[src/rtl/gcm_pkg.sv]
// Shared definitions for the GCM framing blocks: block geometry, FSM encoding
// and the byte-mask builder used for the partial final block.
package gcm_pkg;

  localparam int NB_BLOCK = 128;
  localparam int N_BYTES  = NB_BLOCK / 8;

  typedef enum logic {
    IDLE = 1'b0,
    FILL = 1'b1
  } gcm_state_e;

  // Byte 0 sits at the top of the block; nbytes of 0 or above 16 means a full block.
  function automatic logic [NB_BLOCK-1:0] byte_mask(input logic [4:0] nbytes);
    logic [NB_BLOCK-1:0] mask;
    int                  eff;
    eff  = ((nbytes == 5'd0) || (nbytes > 5'd16)) ? N_BYTES : int'(nbytes);
    mask = '0;
    for (int i = 0; i < N_BYTES; i++) begin
      mask[NB_BLOCK-1-8*i -: 8] = (i < eff) ? 8'hff : 8'h00;
    end
    return mask;
  endfunction

endpackage

[src/rtl/gcm_last_block_mask.sv]
// Zeroes every byte of a block at index >= nbytes so the final block is padded.
module gcm_last_block_mask
  import gcm_pkg::*;
(
  input  logic [NB_BLOCK-1:0] block,
  input  logic [4:0]          nbytes,
  output logic [NB_BLOCK-1:0] masked
);

  assign masked = block & byte_mask(nbytes);

endmodule

[src/rtl/gcm_block_packer.sv]
// Packs 128-bit plaintext beats into N_BLOCKS-wide words for gcm_aes_cipher and
// tracks frame bit length. Optional zero padding: GCM_BLOCK_PACKER_ZERO_PAD_EN.
//
// Handshake: input beats are qualified by i_valid only (no ready; every beat is
// taken). Output words are qualified by the single-cycle o_valid strobe; the
// consumer must take every word.
module gcm_block_packer
  import gcm_pkg::*;
#(
  parameter int NB_BLOCK  = 128,
  parameter int N_BLOCKS  = 2,
  parameter int NB_DATA   = N_BLOCKS * NB_BLOCK,
  parameter int NB_LEN    = 64,
  parameter int NB_NBYTES = 5
) (
  input  logic                 i_clock,
  input  logic                 i_reset,
  input  logic [NB_BLOCK-1:0]  i_block,
  input  logic                 i_valid,
  input  logic                 i_sop,
  input  logic                 i_eop,
  input  logic [NB_NBYTES-1:0] i_last_nbytes,
  output logic [NB_DATA-1:0]   o_plaintext_words_x,
  output logic [N_BLOCKS-1:0]  o_block_valid,
  output logic                 o_valid,
  output logic                 o_sop,
  output logic                 o_eop,
  output logic [NB_LEN-1:0]    o_length_plaintext,
  output logic                 o_error,
  output gcm_state_e           fsm_state
);

  localparam int SLOT_W = (N_BLOCKS > 1) ? $clog2(N_BLOCKS) : 1;

  gcm_state_e          state_q;
  logic [SLOT_W-1:0]   slot_q;
  logic [NB_LEN-1:0]   bit_q;
  logic [NB_DATA-1:0]  buf_q;
  logic [N_BLOCKS-1:0] bv_q;
  logic                first_q;

  logic [4:0]          nbytes_eff;
  logic [NB_BLOCK-1:0] blk_in;
  logic                restart;
  logic                accept;
  logic                emit;
  logic                err;
  logic [SLOT_W-1:0]   wslot;
  logic [NB_DATA-1:0]  word_next;
  logic [N_BLOCKS-1:0] bv_next;
  logic [NB_LEN-1:0]   incr;
  logic [NB_LEN-1:0]   cnt_next;

  always_comb begin
    if ((i_last_nbytes == '0) || (i_last_nbytes > NB_NBYTES'(16))) nbytes_eff = 5'd16;
    else                                                         nbytes_eff = i_last_nbytes[4:0];
  end

`ifdef GCM_BLOCK_PACKER_ZERO_PAD_EN
  logic [NB_BLOCK-1:0] masked;

  gcm_last_block_mask u_mask (
    .block  (i_block),
    .nbytes (nbytes_eff),
    .masked (masked)
  );

  assign blk_in = i_eop ? masked : i_block;
`else
  assign blk_in = i_block;
`endif

  always_comb begin
    // A sop beat always restarts the frame, whether or not one was in progress.
    restart   = i_valid & i_sop;
    accept    = i_valid & ((state_q == FILL) | i_sop);
    err       = i_valid & ((state_q == IDLE) ? ~i_sop : i_sop);
    wslot     = restart ? '0 : slot_q;
    word_next = restart ? '0 : buf_q;
    bv_next   = restart ? '0 : bv_q;
    word_next[NB_DATA-1-int'(wslot)*NB_BLOCK -: NB_BLOCK] = blk_in;
    bv_next[N_BLOCKS-1-int'(wslot)] = 1'b1;
    incr      = i_eop ? (NB_LEN'(nbytes_eff) << 3) : NB_LEN'(NB_BLOCK);
    cnt_next  = (restart ? '0 : bit_q) + incr;
    emit      = accept & (i_eop | (wslot == SLOT_W'(N_BLOCKS-1)));
  end

  always_ff @(posedge i_clock) begin
    if (i_reset) begin
      state_q             <= IDLE;
      slot_q              <= '0;
      bit_q               <= '0;
      buf_q               <= '0;
      bv_q                <= '0;
      first_q             <= 1'b0;
      o_plaintext_words_x <= '0;
      o_block_valid       <= '0;
      o_valid             <= 1'b0;
      o_sop               <= 1'b0;
      o_eop               <= 1'b0;
      o_length_plaintext  <= '0;
      o_error             <= 1'b0;
    end else begin
      o_valid <= 1'b0;
      o_sop   <= 1'b0;
      o_eop   <= 1'b0;
      o_error <= err;
      if (accept) begin
        bit_q <= cnt_next;
        if (emit) begin
          // Buffer is cleared on every emit so unused trailing slots read as zero.
          o_plaintext_words_x <= word_next;
          o_block_valid       <= bv_next;
          o_valid             <= 1'b1;
          o_sop               <= restart | first_q;
          o_eop               <= i_eop;
          buf_q               <= '0;
          bv_q                <= '0;
          slot_q              <= '0;
          first_q             <= 1'b0;
          if (i_eop) begin
            o_length_plaintext <= cnt_next;
            state_q            <= IDLE;
          end else begin
            state_q            <= FILL;
          end
        end else begin
          buf_q   <= word_next;
          bv_q    <= bv_next;
          slot_q  <= wslot + SLOT_W'(1);
          first_q <= restart | first_q;
          state_q <= FILL;
        end
      end
    end
  end

  assign fsm_state = state_q;

endmodule

[config.mk]
export PLATFORM = ihp-sg13g2
export DESIGN_NAME = gcm_block_packer
export DESIGN_NICKNAME = d
export VERILOG_FILES = /design/src/rtl/gcm_pkg.sv /design/src/rtl/gcm_last_block_mask.sv /design/src/rtl/gcm_block_packer.sv
export SDC_FILE = /design/constraint.sdc
export NUM_CORES = 1
export LEC_CHECK = 0
export BUFFER_PORTS_ARGS = -buffer_cell sg13g2_buf_2
export CAP_MARGIN = 20
export CORE_ASPECT_RATIO = 1.2
export CORE_MARGIN = 22
export CORE_UTILIZATION = 60
export DETAILED_ROUTE_END_ITERATION = 16
export PLACE_DENSITY = 0.86
export REMOVE_ABC_BUFFERS = 1
export SLEW_MARGIN = 25
export SYNTH_ARGS = -nofsm -noshare
export SYNTH_HDL_FRONTEND = slang
export SYNTH_SLANG_ARGS = --single-unit
[constraint.sdc]
create_clock -name i_clock -period 4.05 [get_ports i_clock]
set_input_delay 0.6075 -clock i_clock [delete_from_list [all_inputs] [get_ports i_clock]]
set_output_delay 0.6075 -clock i_clock [all_outputs]
set_load 0.01 [all_outputs]
==> impl_metrics.prom, run 1 <==
# TYPE chip_impl_metric gauge
chip_impl_metric{name="drt-total-wl",unit="mm"} 132.8
chip_impl_metric{name="drt-wirelength-per-cell",unit="um"} 32.29
chip_impl_metric{name="final_layout_size_suffix_gt1_share",unit="%"} 14.93
chip_impl_metric{name="power-per-cell-area",unit="mW/mm^2"} 232.2
chip_impl_metric{name="finalSetupViolCount",unit=""} 0
chip_impl_metric{name="ant_nets",unit=""} 0
chip_impl_metric{name="max_slew_margin",unit="%"} 61.76
chip_impl_info{name="yosys-top-cells-area",value="dfrbpq_1, mux2_1, a22oi_1"} 1
chip_impl_info{name="unrepaired_setup_endpoints_after_global_routing",value="no"} 1
chip_impl_metric{name="via_count",unit=""} 24920
chip_impl_metric{name="dr.first_iter.drc_count",unit=""} 1585
chip_impl_metric{name="die-area",unit="mm^2"} 0.1201
chip_impl_metric{name="mappedNetlistArea",unit="mm^2"} 0.05485
chip_impl_info{name="holdCritPathClass",value="reg2reg"} 1
chip_impl_metric{name="area_delta_synth_final",unit="%"} 24.41
chip_impl_metric{name="drt_first_pass_iters",unit=""} 5
chip_impl_metric{name="synth_seq_area_share",unit="%"} 58.16
chip_impl_metric{name="yosys_warnings",unit=""} 1
chip_impl_metric{name="max-cap-violations",unit=""} 0
chip_impl_metric{name="holdPathStages",unit=""} 1
chip_impl_metric{name="number_of_i_o_pins",unit=""} 465
chip_impl_metric{name="antenna_found_initial",unit=""} 0
chip_impl_metric{name="clk_pin_slew",unit="ns"} 0.02
chip_impl_metric{name="yosys.cell_types.count",unit=""} 38
chip_impl_info{name="startpoint_class_of_the_critical_path",value="primary input"} 1
chip_impl_metric{name="detailed_place_hpwl",unit="mm"} 100.1
chip_impl_metric{name="grt_usage",unit="%"} 14.06
chip_impl_metric{name="hold_viol",unit=""} 0
chip_impl_metric{name="postSynthAreaPerCell",unit="um^2"} 18.98
chip_impl_metric{name="metal3_wirelength",unit="mm"} 61.61
chip_impl_metric{name="route.detailed.drc",unit=""} 0
chip_impl_metric{name="insertion_delay",unit="ns"} 0.34
chip_impl_info{name="critPathMostFrequentCell",value="buf_1"} 1
chip_impl_info{name="clk_root_buffer_cell",value="buf_16"} 1
chip_impl_metric{name="r2r_cells",unit=""} 10
chip_impl_metric{name="final_net_count",unit=""} 4237
chip_impl_info{name="crit_path_leading_delay_family",value="buffers and inverters"} 1
chip_impl_metric{name="worstPathRequired",unit="ns"} 4.26
chip_impl_metric{name="grt_start_max_net_pins",unit=""} 17
chip_impl_info{name="crit_path_cell_trace",value="buf_2, inv_1, o21ai_1, a21oi_1, buf_2, buf_1, buf_1, buf_1, a22oi_1, inv_1"} 1
chip_impl_metric{name="minimum_clock_period",unit="ns"} 2.567
chip_impl_metric{name="synthCells",unit=""} 2890
chip_impl_info{name="setup.worst_path.end_class",value="flip-flop"} 1
chip_impl_info{name="final_cell_mix",value="dfrbpq_1, tiehi, buf_2"} 1
chip_impl_metric{name="period_utilization",unit="%"} 63.39
chip_impl_metric{name="routed-wl-metal4",unit="mm"} 6.929
chip_impl_info{name="tritoncts",value="built"} 1
chip_impl_metric{name="placement.io_buffers",unit=""} 464
chip_impl_metric{name="clockBufferDepth",unit=""} 3
chip_impl_metric{name="fmax",unit="MHz"} 389.5
chip_impl_metric{name="num-fill-cells",unit=""} 3456
chip_impl_metric{name="gp_congestion",unit=""} 0.6231
chip_impl_metric{name="cp_data_arrival_time",unit="ns"} 2.78
chip_impl_metric{name="design.core.area",unit="mm^2"} 0.09061
chip_impl_info{name="status",value="complete, but fails checks"} 1
chip_impl_metric{name="cts_hold_buffers",unit=""} 0
chip_impl_metric{name="cts.repair.resized",unit=""} 0
chip_impl_metric{name="initial_core_util",unit="%"} 60.53
chip_impl_metric{name="cellLeakagePower",unit="nW"} 1924
chip_impl_metric{name="fanout_violations",unit=""} 1
chip_impl_info{name="ys.flop_type",value="dfrbpq_1"} 1
chip_impl_metric{name="globalRouteOverflowTotal",unit=""} 0
chip_impl_metric{name="number_of_tap_instances",unit=""} 0
chip_impl_metric{name="layout.core_utilization",unit="%"} 75.31
chip_impl_metric{name="worst_path_largest_cell_delay",unit="ns"} 0.74
chip_impl_metric{name="grt_pass1_vias",unit=""} 25250
chip_impl_metric{name="clock_tree_skew_after_final_layout",unit="ns"} 0.008557
chip_impl_metric{name="cp.depth",unit=""} 10
chip_impl_metric{name="row_count",unit=""} 87
chip_impl_metric{name="viasPerCell",unit=""} 6.059
chip_impl_metric{name="finalMaxSlewViolations",unit=""} 0
chip_impl_metric{name="htreeDepth",unit=""} 4
chip_impl_info{name="cp_slowest_cell",value="a21oi_1"} 1
chip_impl_metric{name="chipWidth",unit="um"} 320.0
chip_impl_metric{name="timing.reg2reg.setup_slack",unit="ns"} 1.52
chip_impl_metric{name="timing.critical_path.fanout_max",unit=""} 8
chip_impl_metric{name="worst_pin_slew",unit="ns"} 0.9589
chip_impl_metric{name="fin_setup_tns",unit="ns"} 0
chip_impl_info{name="failing_checks",value="max-fanout violations"} 1
chip_impl_metric{name="cp_num_buf_inv",unit=""} 7
chip_impl_metric{name="cts_setup_buffers",unit=""} 0
chip_impl_metric{name="antennaDiodeCount",unit=""} 0
chip_impl_metric{name="metal2_length",unit="mm"} 63.84
chip_impl_metric{name="synth-seq-cells",unit=""} 651
chip_impl_info{name="synth_top_cell_by_area",value="dfrbpq_1"} 1
chip_impl_metric{name="dp.cells",unit=""} 3998
chip_impl_metric{name="clock_sinks",unit=""} 651
chip_impl_metric{name="power.ir.vdd_worst",unit="V"} 0.004883
chip_impl_info{name="start_to_end_type_of_the_worst_setup_path",value="in2reg"} 1
chip_impl_metric{name="die_h",unit="um"} 375.2
chip_impl_metric{name="grt_first_pass_wirelength",unit="mm"} 196.0
chip_impl_metric{name="finish.cell_count_without_fillers",unit=""} 4112
chip_impl_metric{name="area_share_of_the_largest_cell_type_after_synthesis",unit="%"} 58.16
chip_impl_metric{name="cts_made_buffers",unit=""} 99
==> path summary, 6_finish.rpt <==
path / startpoint / end
max: i_eop / o_plaintext_words_x[79]$_SDFFE_PP0P_
max reg2reg: slot_q$_SDFFE_PP0P_ / o_plaintext_words_x[79]$_SDFFE_PP0P_
min reg2reg: buf_q[8]$_SDFFE_PP0P_ / buf_q[8]$_SDFFE_PP0P_
min: buf_q[8]$_SDFFE_PP0P_ / buf_q[8]$_SDFFE_PP0P_
==> layout make-up <==
type | instances | area (um^2) | area share, %
Multi-Input combinational cell | 1645 | 18500 | 27.11
Clock buffer | 114 | 5171 | 7.578
Inverter | 289 | 1573 | 2.305
Tie cell | 651 | 4725 | 6.924
Sequential cell | 651 | 31890 | 46.74
Timing Repair Buffer | 762 | 6379 | 9.349
==> report_power, final <==
group / total, mW / internal, mW / switching (mW)
sequential: 8.95 / 8.89 / 0.0587
combinational: 0.847 / 0.309 / 0.538
clock: 6.05 / 4.08 / 1.97
==> cell usage after synthesis (33+ instances only) <==
cell type,number
nand3_1,49
and2_1,151
a22oi_1,393
mux2_1,276
nor2_1,181
o21ai_1,97
inv_1,289
buf_2,57
a21oi_1,77
xnor2_1,33
nand2_1,142
dfrbpq_1,651
buf_1,205
==> stage by stage <==
step / hold slack, ns / worst slack [ns] / area, um^2 / total power, mW
2_1_floorplan: 0.2537 / -8.324 / 56690 / 9.568
5_1_grt: 0.2780 / 1.265 / 68240 / 16.15
3_5_place_dp: 0.2644 / 1.199 / 63060 / 9.810
4_1_cts: 0.2726 / 1.497 / 68240 / 15.82
6_report: 0.2678 / 1.483 / 68240 / 15.84
3_3_place_gp: 0.2628 / 1.248 / 63060 / 9.793
==> per-layer routing <==
| layer | global-route usage [%] | share of wire [%] |
|---|---|---|
| Metal4 | 0.5271 | 5.2 |
| Metal2 | 33.20 | 48 |
| Metal5 | 0.1081 | 0.31 |
| Metal3 | 23.34 | 46 |
==> state kept, by name (all words and copies together), names as in the netlist <==
name / count
o_error: 1
bv_q: 2
o_length_plaintext: 64
first_q: 1
o_eop: 1
bit_q: 64
o_plaintext_words_x: 256
slot_q: 1
fsm_state: 1
o_valid: 1
o_sop: 1
buf_q: 256
o_block_valid: 2
==> logic make-up (layout without fill, tap and decap cells) <==
logic type,after synthesis,in the layout,synth area share (%)
other,1,651,0.01324
buffers and inverters,593,1165,8.117
AO/OA/AOI/OAI,592,592,11.25
multiplexers,276,276,9.133
XOR/XNOR,45,45,1.191
flip-flops,651,651,58.16
AND/OR/NAND/NOR,732,732,12.13
Power figures use the tool's default switching activity.
==> run 2, diff against run 1 <==
Settings changed: ABC_AREA set to 1, CORE_UTILIZATION 60 to 52, PLACE_DENSITY 0.86 to 0.79.
Clock period 4.05 ns to 2.11 ns, I/O delays scaled along.
==> run 2 against run 1 <==
Compared with the run above:
- the run ends with max-fanout violations, negative setup slack unresolved
- core utilization is 4.9 points lower
- synthesized area about the same
- clock skew is 0.0011 ns higher
- non-clock buffer count increased by 323
- sequential power grew 97%
- first-iteration DRC count decreased by 6.8%
- die area increased by 13%
- critical path depth up 8
- combinational power increased to 2.8 times the previous value
- critical endpoint is now o_length_plaintext[57]$_SDFFE_PP0P_
==> impl_metrics.prom, run 2 <==
# TYPE chip_impl_metric gauge
chip_impl_metric{name="holdPathStages",unit=""} 2
chip_impl_metric{name="clock_tree_skew_after_final_layout",unit="ns"} 0.009609
chip_impl_info{name="crit_path_cell_trace",value="nand2_2, nor2_2, a21oi_2, o21ai_1, nand3_1, nand2_2, nand4_1, buf_2, nor3_2, nand4_1, buf_2, nor3_2, nand4_1, buf_4, nor3_2, nand2_1, xnor2_1, o21ai_1"} 1
chip_impl_metric{name="power-per-cell-area",unit="mW/mm^2"} 430.9
chip_impl_info{name="setup.worst_path.end_class",value="flip-flop"} 1
chip_impl_metric{name="synthCells",unit=""} 3463
chip_impl_metric{name="hold_viol",unit=""} 0
chip_impl_metric{name="route.detailed.drc",unit=""} 0
chip_impl_metric{name="yosys_warnings",unit=""} 1
chip_impl_metric{name="final_critical_path_setup_slack",unit="ns"} -0.2435
chip_impl_info{name="tritoncts",value="built"} 1
chip_impl_info{name="clk_root_buffer_cell",value="buf_16"} 1
chip_impl_metric{name="row_count",unit=""} 93
chip_impl_info{name="netlist_top_cells_count",value="dfrbpq_1, o21ai_1, inv_1"} 1
chip_impl_metric{name="grt_start_max_net_pins",unit=""} 17
chip_impl_metric{name="number_of_tap_instances",unit=""} 0
chip_impl_info{name="reg_top3",value="buf_q (256), o_plaintext_words_x (256)"} 1
chip_impl_metric{name="grt_usage",unit="%"} 12.37
chip_impl_info{name="yosys-top-cells-area",value="dfrbpq_1, o21ai_1, nor2_1"} 1
chip_impl_metric{name="timing.critical_path.fanout_max",unit=""} 4
chip_impl_metric{name="synth_compound_gate_area_share",unit="%"} 19.13
chip_impl_metric{name="cp_data_arrival_time",unit="ns"} 2.56
chip_impl_metric{name="final_layout_size_suffix_gt1_share",unit="%"} 16.67
chip_impl_metric{name="worst_path_largest_cell_delay",unit="ns"} 0.20
chip_impl_metric{name="timing.reg2reg.setup_slack",unit="ns"} -0.24
chip_impl_metric{name="area_delta_synth_final",unit="%"} 33.64
chip_impl_metric{name="placement.io_buffers",unit=""} 464
chip_impl_info{name="main_combinational_cell_family_by_area_after_synthesis",value="compound AO/OA/AOI/OAI gates"} 1
chip_impl_info{name="final_cell_mix",value="tiehi, dfrbpq_1, buf_2"} 1
chip_impl_metric{name="detailed_place_hpwl",unit="mm"} 103.7
chip_impl_metric{name="chipWidth",unit="um"} 340.5
chip_impl_metric{name="antenna_found_initial",unit=""} 0
chip_impl_metric{name="synth_seq_area_share",unit="%"} 58.13
chip_impl_metric{name="viasPerCell",unit=""} 5.470
chip_impl_metric{name="total_power",unit="mW"} 31.60
chip_impl_metric{name="design.core.area",unit="mm^2"} 0.1041
chip_impl_metric{name="fanout_violations",unit=""} 1
chip_impl_metric{name="post_synth_xor_area_fraction",unit="%"} 1.482
chip_impl_metric{name="globalRouteOverflowTotal",unit=""} 0
chip_impl_metric{name="drt_first_pass_iters",unit=""} 5
chip_impl_metric{name="number_of_i_o_pins",unit=""} 465
chip_impl_metric{name="via_count",unit=""} 27600
chip_impl_metric{name="dp.cells",unit=""} 4900
chip_impl_metric{name="gp_congestion",unit=""} 0.5923
chip_impl_metric{name="cellLeakagePower",unit="nW"} 2460
chip_impl_info{name="status",value="complete, but fails checks"} 1
chip_impl_metric{name="insertion_delay",unit="ns"} 0.35
chip_impl_metric{name="max-cap-violations",unit=""} 0
chip_impl_metric{name="r2r_cells",unit=""} 18
chip_impl_metric{name="yosys.cell_types.count",unit=""} 31
chip_impl_metric{name="finish.cell_count_without_fillers",unit=""} 5045
chip_impl_info{name="failing_checks",value="max-fanout violations, negative setup slack"} 1
chip_impl_metric{name="clk_pin_slew",unit="ns"} 0.02
chip_impl_metric{name="clockBufferDepth",unit=""} 3
chip_impl_metric{name="grt_first_pass_wirelength",unit="mm"} 199.1
chip_impl_metric{name="initial_core_util",unit="%"} 52.70
chip_impl_metric{name="post_synth_and_or_nand_nor_area_fraction",unit="%"} 12.95
chip_impl_metric{name="finalSetupViolCount",unit=""} 59
chip_impl_metric{name="ant_nets",unit=""} 0
chip_impl_info{name="ys.flop_type",value="dfrbpq_1"} 1
chip_impl_metric{name="minimum_clock_period",unit="ns"} 2.353
chip_impl_metric{name="cts_hold_buffers",unit=""} 0
chip_impl_metric{name="final_net_count",unit=""} 5170
chip_impl_metric{name="postSynthAreaPerCell",unit="um^2"} 15.84
chip_impl_info{name="startpoint_class_of_the_critical_path",value="flip-flop"} 1
chip_impl_metric{name="area_share_of_the_largest_cell_type_after_synthesis",unit="%"} 58.13
chip_impl_metric{name="drt-total-wl",unit="mm"} 132.0
chip_impl_metric{name="yosys-mux-area-fraction",unit="%"} 0
chip_impl_metric{name="worst_pin_slew",unit="ns"} 0.2873
chip_impl_info{name="start_to_end_type_of_the_worst_setup_path",value="reg2reg"} 1
chip_impl_metric{name="antennaDiodeCount",unit=""} 0
chip_impl_metric{name="clock_sinks",unit=""} 651
chip_impl_metric{name="finalMaxSlewViolations",unit=""} 0
chip_impl_info{name="holdCritPathClass",value="in2reg"} 1
chip_impl_metric{name="grt_pass1_vias",unit=""} 28100
chip_impl_metric{name="fmax",unit="MHz"} 424.9
chip_impl_info{name="synth_top_cell_by_area",value="dfrbpq_1"} 1
chip_impl_metric{name="die_h",unit="um"} 399.8
chip_impl_metric{name="power.ir.vdd_worst",unit="V"} 0.02119
chip_impl_metric{name="cts_made_buffers",unit=""} 99
chip_impl_metric{name="die-area",unit="mm^2"} 0.1362
chip_impl_metric{name="period_utilization",unit="%"} 111.5
chip_impl_metric{name="drt-wirelength-per-cell",unit="um"} 26.16
chip_impl_info{name="final_common_cell",value="tiehi"} 1
chip_impl_metric{name="num-fill-cells",unit=""} 4617
chip_impl_metric{name="dr.first_iter.drc_count",unit=""} 1477
chip_impl_metric{name="mappedNetlistArea",unit="mm^2"} 0.05487
chip_impl_info{name="cp_slowest_cell",value="dfrbpq_2"} 1
chip_impl_metric{name="max_slew_margin",unit="%"} 88.54
chip_impl_metric{name="synth-seq-cells",unit=""} 651
chip_impl_metric{name="htreeDepth",unit=""} 4
chip_impl_info{name="unrepaired_setup_endpoints_after_global_routing",value="yes"} 1
chip_impl_info{name="synthMostInstantiatedCell",value="dfrbpq_1"} 1
chip_impl_metric{name="worstPathRequired",unit="ns"} 2.32
run 2: cells by family (layout without fill, tap and decap cells):
group | after synthesis | count (layout)
buffers and inverters | 715 | 1647
DFF | 651 | 651
AOI/OAI and AO/OA | 1105 | 1105
and+or+nand+nor | 935 | 935
other | 1 | 651
xor gates and xnor gates | 56 | 56
run 2: worst paths after layout:
path | endpoint | from
min reg2reg | bit_q[0]$_SDFFE_PP0P_ | bit_q[0]$_SDFFE_PP0P_
max | o_length_plaintext[57]$_SDFFE_PP0P_ | bit_q[3]$_SDFFE_PP0P_
min | buf_q[205]$_SDFFE_PP0P_ | i_reset
max reg2reg | o_length_plaintext[57]$_SDFFE_PP0P_ | bit_q[3]$_SDFFE_PP0P_
run 2: report_power, final:
group	internal (mW)	total, mW	switching [mW]
Combinational	0.872	2.38	1.51
Clock	7.83	11.6	3.80
Sequential	17.4	17.6	0.198
Total	26.1	31.6	5.51
run 2: per-stage QoR:
step | setup TNS [ns] | util, % | instance area, um^2 | setup slack (ns) | hold slack, ns
2_1_floorplan | -7092.09 | - | 57500 | -12.13 | 0.2557
4_1_cts | -5.642 | 70.39 | 73290 | -0.1769 | 0.1536
3_5_place_dp | -146.43 | 65.00 | 67670 | -0.5754 | 0.2733
3_3_place_gp | -112.83 | 64.96 | 67630 | -0.4916 | 0.2694
6_report | -7.398 | 70.43 | 73330 | -0.2435 | 0.2314
5_1_grt | -17.06 | 70.43 | 73330 | -0.3634 | 0.1503
run 2: layout make-up:
type                       instances  area, um^2  share of cell area, %
tie                              651        4725                  6.443
inverter                         448        2460                  3.355
timing repair buffer            1085       10490                  14.31
sequential                       651       31890                  43.49
clock buffer                     114        5171                  7.052
multi-input combinational       2096       18590                  25.35
run 2: worst max-delay path, delay by kind of cell, from the launching register on:
kind	cells	cell delay [ns]
simple gates	11	1.20
buf+inv	3	0.34
compound gates	3	0.30
flops	1	0.20
xor+xnor	1	0.16
run 2: what timing repair did:
item / in CTS / in global routing
resized for setup: 39 / 30
hold endpoints to repair: 0 / 0
setup endpoints to repair: 102 / 405
pin swaps: 40 / 47
setup buffers: 45 / 10
run 2: per-layer routing:
layer	wire [um]	vias up	track usage, %
Metal4	4545	6	0.3024
Metal2	65590	12410	29.27
Metal1	-	14430	-
Metal5	12	-	0
Metal3	61840	746	20.75
==> run 3, diff against run 2 <==
Settings changed: CELL_PAD_IN_SITES_DETAIL_PLACEMENT set to 1, CELL_PAD_IN_SITES_GLOBAL_PLACEMENT set to 1, CORE_UTILIZATION 52 to 41, PLACE_DENSITY 0.79 to not set, PLACE_DENSITY_LB_ADDON set to 0.1.
==> run 3 against run 2 <==
Compared with the run above:
- the flow still finishes with violations (max-fanout violations, negative setup slack)
- register-to-register slack improved by 0.03 ns
- die area grew 23%
- sequential power barely moved
- clock skew is 0.0075 ns higher
- flip-flop and latch count unchanged
- hold slack lost 0.018 ns
- setup slack better by 0.012 ns
- combinational power down 7%
- critical path type is now in2reg
==> impl_metrics.prom, run 3 (synthesized netlist as in run 2, its figures left out) <==
# TYPE chip_impl_metric gauge
chip_impl_info{name="status",value="complete, but fails checks"} 1
chip_impl_info{name="failing_checks",value="max-fanout violations, negative setup slack"} 1
chip_impl_metric{name="htreeDepth",unit=""} 4
chip_impl_metric{name="drt-wirelength-per-cell",unit="um"} 27.68
chip_impl_metric{name="placement.io_buffers",unit=""} 464
chip_impl_metric{name="max-cap-violations",unit=""} 0
chip_impl_metric{name="finalSetupViolCount",unit=""} 67
chip_impl_metric{name="grt_usage",unit="%"} 10.56
chip_impl_metric{name="grt_start_max_net_pins",unit=""} 17
chip_impl_info{name="critPathMostFrequentCell",value="nand2_2"} 1
chip_impl_info{name="clk_root_buffer_cell",value="buf_16"} 1
chip_impl_metric{name="clock_tree_skew_after_final_layout",unit="ns"} 0.01712
chip_impl_metric{name="clk_pin_slew",unit="ns"} 0.03
chip_impl_metric{name="num-fill-cells",unit=""} 9118
chip_impl_info{name="unrepaired_setup_endpoints_after_global_routing",value="yes"} 1
chip_impl_metric{name="die_h",unit="um"} 444.7
chip_impl_metric{name="gp_congestion",unit=""} 0.5477
chip_impl_metric{name="timing.critical_path.fanout_max",unit=""} 8
chip_impl_info{name="setup.worst_path.end_class",value="flip-flop"} 1
chip_impl_metric{name="final_net_count",unit=""} 5143
chip_impl_info{name="crit_path_cell_trace",value="buf_2, nand2_2, buf_2, nand2_1, xor2_1, nand3_1, nand2_2, nand4_1, buf_4, buf_8, nor3_2, nand4_1, buf_2, nor3_2, nand2_2, nor2b_2, nand2_2, nor2_2, nand3_1, xnor2_1, o21ai_1"} 1
chip_impl_metric{name="routed-wl-metal4",unit="mm"} 2.162
chip_impl_metric{name="detailed_place.area",unit="mm^2"} 0.06603
chip_impl_metric{name="die-area",unit="mm^2"} 0.1681
chip_impl_metric{name="worst_pin_slew",unit="ns"} 0.2611
chip_impl_info{name="cp_slowest_cell",value="nand2_2"} 1
chip_impl_metric{name="chipWidth",unit="um"} 378.0
chip_impl_info{name="start_to_end_type_of_the_worst_setup_path",value="in2reg"} 1
chip_impl_info{name="startpoint_class_of_the_critical_path",value="primary input"} 1
chip_impl_info{name="final_common_cell",value="tiehi"} 1
chip_impl_info{name="reg_top3",value="buf_q (256), o_plaintext_words_x (256)"} 1
chip_impl_metric{name="final_critical_path_setup_slack",unit="ns"} -0.2319
chip_impl_metric{name="metal3_wirelength",unit="mm"} 58.83
chip_impl_metric{name="initial_core_util",unit="%"} 41.44
chip_impl_metric{name="final_layout_size_suffix_gt1_share",unit="%"} 14.43
chip_impl_metric{name="cp_data_arrival_time",unit="ns"} 2.55
chip_impl_metric{name="power.ir.vdd_worst",unit="V"} 0.006952
chip_impl_metric{name="clock_sinks",unit=""} 651
chip_impl_info{name="final_cell_mix",value="tiehi, dfrbpq_1, o21ai_1"} 1
chip_impl_metric{name="route.detailed.drc",unit=""} 0
chip_impl_metric{name="dr.first_iter.drc_count",unit=""} 1178
chip_impl_metric{name="finalMaxSlewViolations",unit=""} 0
chip_impl_metric{name="drt-total-wl",unit="mm"} 138.9
chip_impl_metric{name="clockBufferDepth",unit=""} 3
chip_impl_info{name="crit_path_leading_delay_family",value="simple AND/OR/NAND/NOR gates"} 1
chip_impl_metric{name="ant_nets",unit=""} 0
chip_impl_metric{name="dpl_worst_slack",unit="ns"} -0.5628
chip_impl_metric{name="grt_pass1_vias",unit=""} 29110
chip_impl_metric{name="design.core.area",unit="mm^2"} 0.1324
chip_impl_metric{name="hold_viol",unit=""} 0
chip_impl_metric{name="worstPathRequired",unit="ns"} 2.32
chip_impl_metric{name="fmax",unit="MHz"} 427.0
chip_impl_metric{name="max_slew_margin",unit="%"} 89.59
chip_impl_metric{name="fanout_violations",unit=""} 1
chip_impl_metric{name="finished_cell_area",unit="mm^2"} 0.07187
chip_impl_metric{name="globalRouteOverflowTotal",unit=""} 0
chip_impl_metric{name="number_of_i_o_pins",unit=""} 465
chip_impl_metric{name="power-per-cell-area",unit="mW/mm^2"} 438.8
chip_impl_metric{name="viasPerCell",unit=""} 5.332
chip_impl_metric{name="fin_setup_tns",unit="ns"} -9.678
chip_impl_metric{name="area_delta_synth_final",unit="%"} 30.98
chip_impl_metric{name="cts_made_buffers",unit=""} 99
chip_impl_metric{name="number_of_tap_instances",unit=""} 0
chip_impl_metric{name="worst_path_largest_cell_delay",unit="ns"} 0.17
chip_impl_metric{name="antenna_found_initial",unit=""} 0
chip_impl_metric{name="via_count",unit=""} 26760
chip_impl_metric{name="cp_num_buf_inv",unit=""} 5
chip_impl_metric{name="minimum_clock_period",unit="ns"} 2.342
chip_impl_metric{name="grt_first_pass_wirelength",unit="mm"} 208.6
chip_impl_info{name="holdCritPathClass",value="in2reg"} 1
chip_impl_metric{name="antennaDiodeCount",unit=""} 0
chip_impl_metric{name="timing.reg2reg.setup_slack",unit="ns"} -0.21
chip_impl_info{name="tritoncts",value="built"} 1
chip_impl_metric{name="period_utilization",unit="%"} 111.0
chip_impl_metric{name="cellLeakagePower",unit="nW"} 3694
chip_impl_metric{name="metal2_length",unit="mm"} 77.92
chip_impl_metric{name="detailed_place_hpwl",unit="mm"} 110.6
chip_impl_metric{name="insertion_delay",unit="ns"} 0.35
chip_impl_metric{name="drt_first_pass_iters",unit=""} 4
chip_impl_metric{name="row_count",unit=""} 105
## run 3: cell count changes in the layout (fill, tap and decap cells not counted), sizes merged
cell  change
buf      -27
## run 3: per-stage QoR
stage	std cells	utilization [%]	hold slack (ns)	total power, mW
floorplan	3846	-	0.2557	19.12
detailed placement	4857	49.87	0.2775	19.88
global placement	4857	49.87	0.2712	19.84
global route	5018	54.28	0.1141	32.39
CTS	5042	54.28	0.1240	31.63
finish	5018	54.28	0.2133	31.54
## run 3: path summary, 6_finish.rpt
path                          from                             endpoint  depth (start not counted)
max                        i_valid  o_length_plaintext[60]$_SDFFE_PP0P_                         21
min                        i_valid                   o_error$_SDFF_PP0_                          3
max reg2reg  bit_q[4]$_SDFFE_PP0P_  o_length_plaintext[60]$_SDFFE_PP0P_                         20
min reg2reg  bit_q[2]$_SDFFE_PP0P_                bit_q[2]$_SDFFE_PP0P_                          2
## run 3: cell type report
| class | count | area [um^2] | area share, % |
|---|---|---|---|
| Clock buffer | 114 | 5171 | 7.195 |
| Inverter | 448 | 2459 | 3.421 |
| Multi-Input combinational cell | 2096 | 18530 | 25.78 |
| Sequential cell | 651 | 31900 | 44.38 |
| Tie cell | 651 | 4725 | 6.574 |
| Timing Repair Buffer | 1058 | 9092 | 12.65 |
## run 3: routing by layer
layer | part of all wire (%) | up-vias | global-route usage [%]
Metal4 | 1.6 | 2 | 0.1332
Metal1 | - | 14390 | -
Metal5 | 0.00072 | - | 0
Metal2 | 56 | 12080 | 26.93
Metal3 | 42 | 277 | 16.27
## run 3: worst reg2reg max path, stage by stage (launching register included)
cell and delay [ns]:
dfrbpq_2 0.20, nand2_2 0.08, nor2_2 0.09, a21oi_2 0.05, o21ai_1 0.14, nand3_1 0.12
nand2_2 0.06, nand4_1 0.10, buf_4 0.11, buf_8 0.07, nor3_2 0.11, nand4_1 0.15
buf_2 0.11, nor3_2 0.13, nand2_2 0.09, nor2b_2 0.08, nand2_2 0.07, nor2_2 0.08
nand3_1 0.09, xnor2_1 0.15, o21ai_1 0.10
## run 3: report_power, final
group	internal (mW)	switching, mW
Clock	7.83	3.92
Combinational	0.718	1.49
Sequential	17.4	0.191
Total	25.9	5.60
## run 3: repair_timing
item,CTS,global route
resized for setup,30,34
hold buffers,0,0
endpoints found under the setup margin,61,93
setup buffers,77,22
pin swaps,33,51
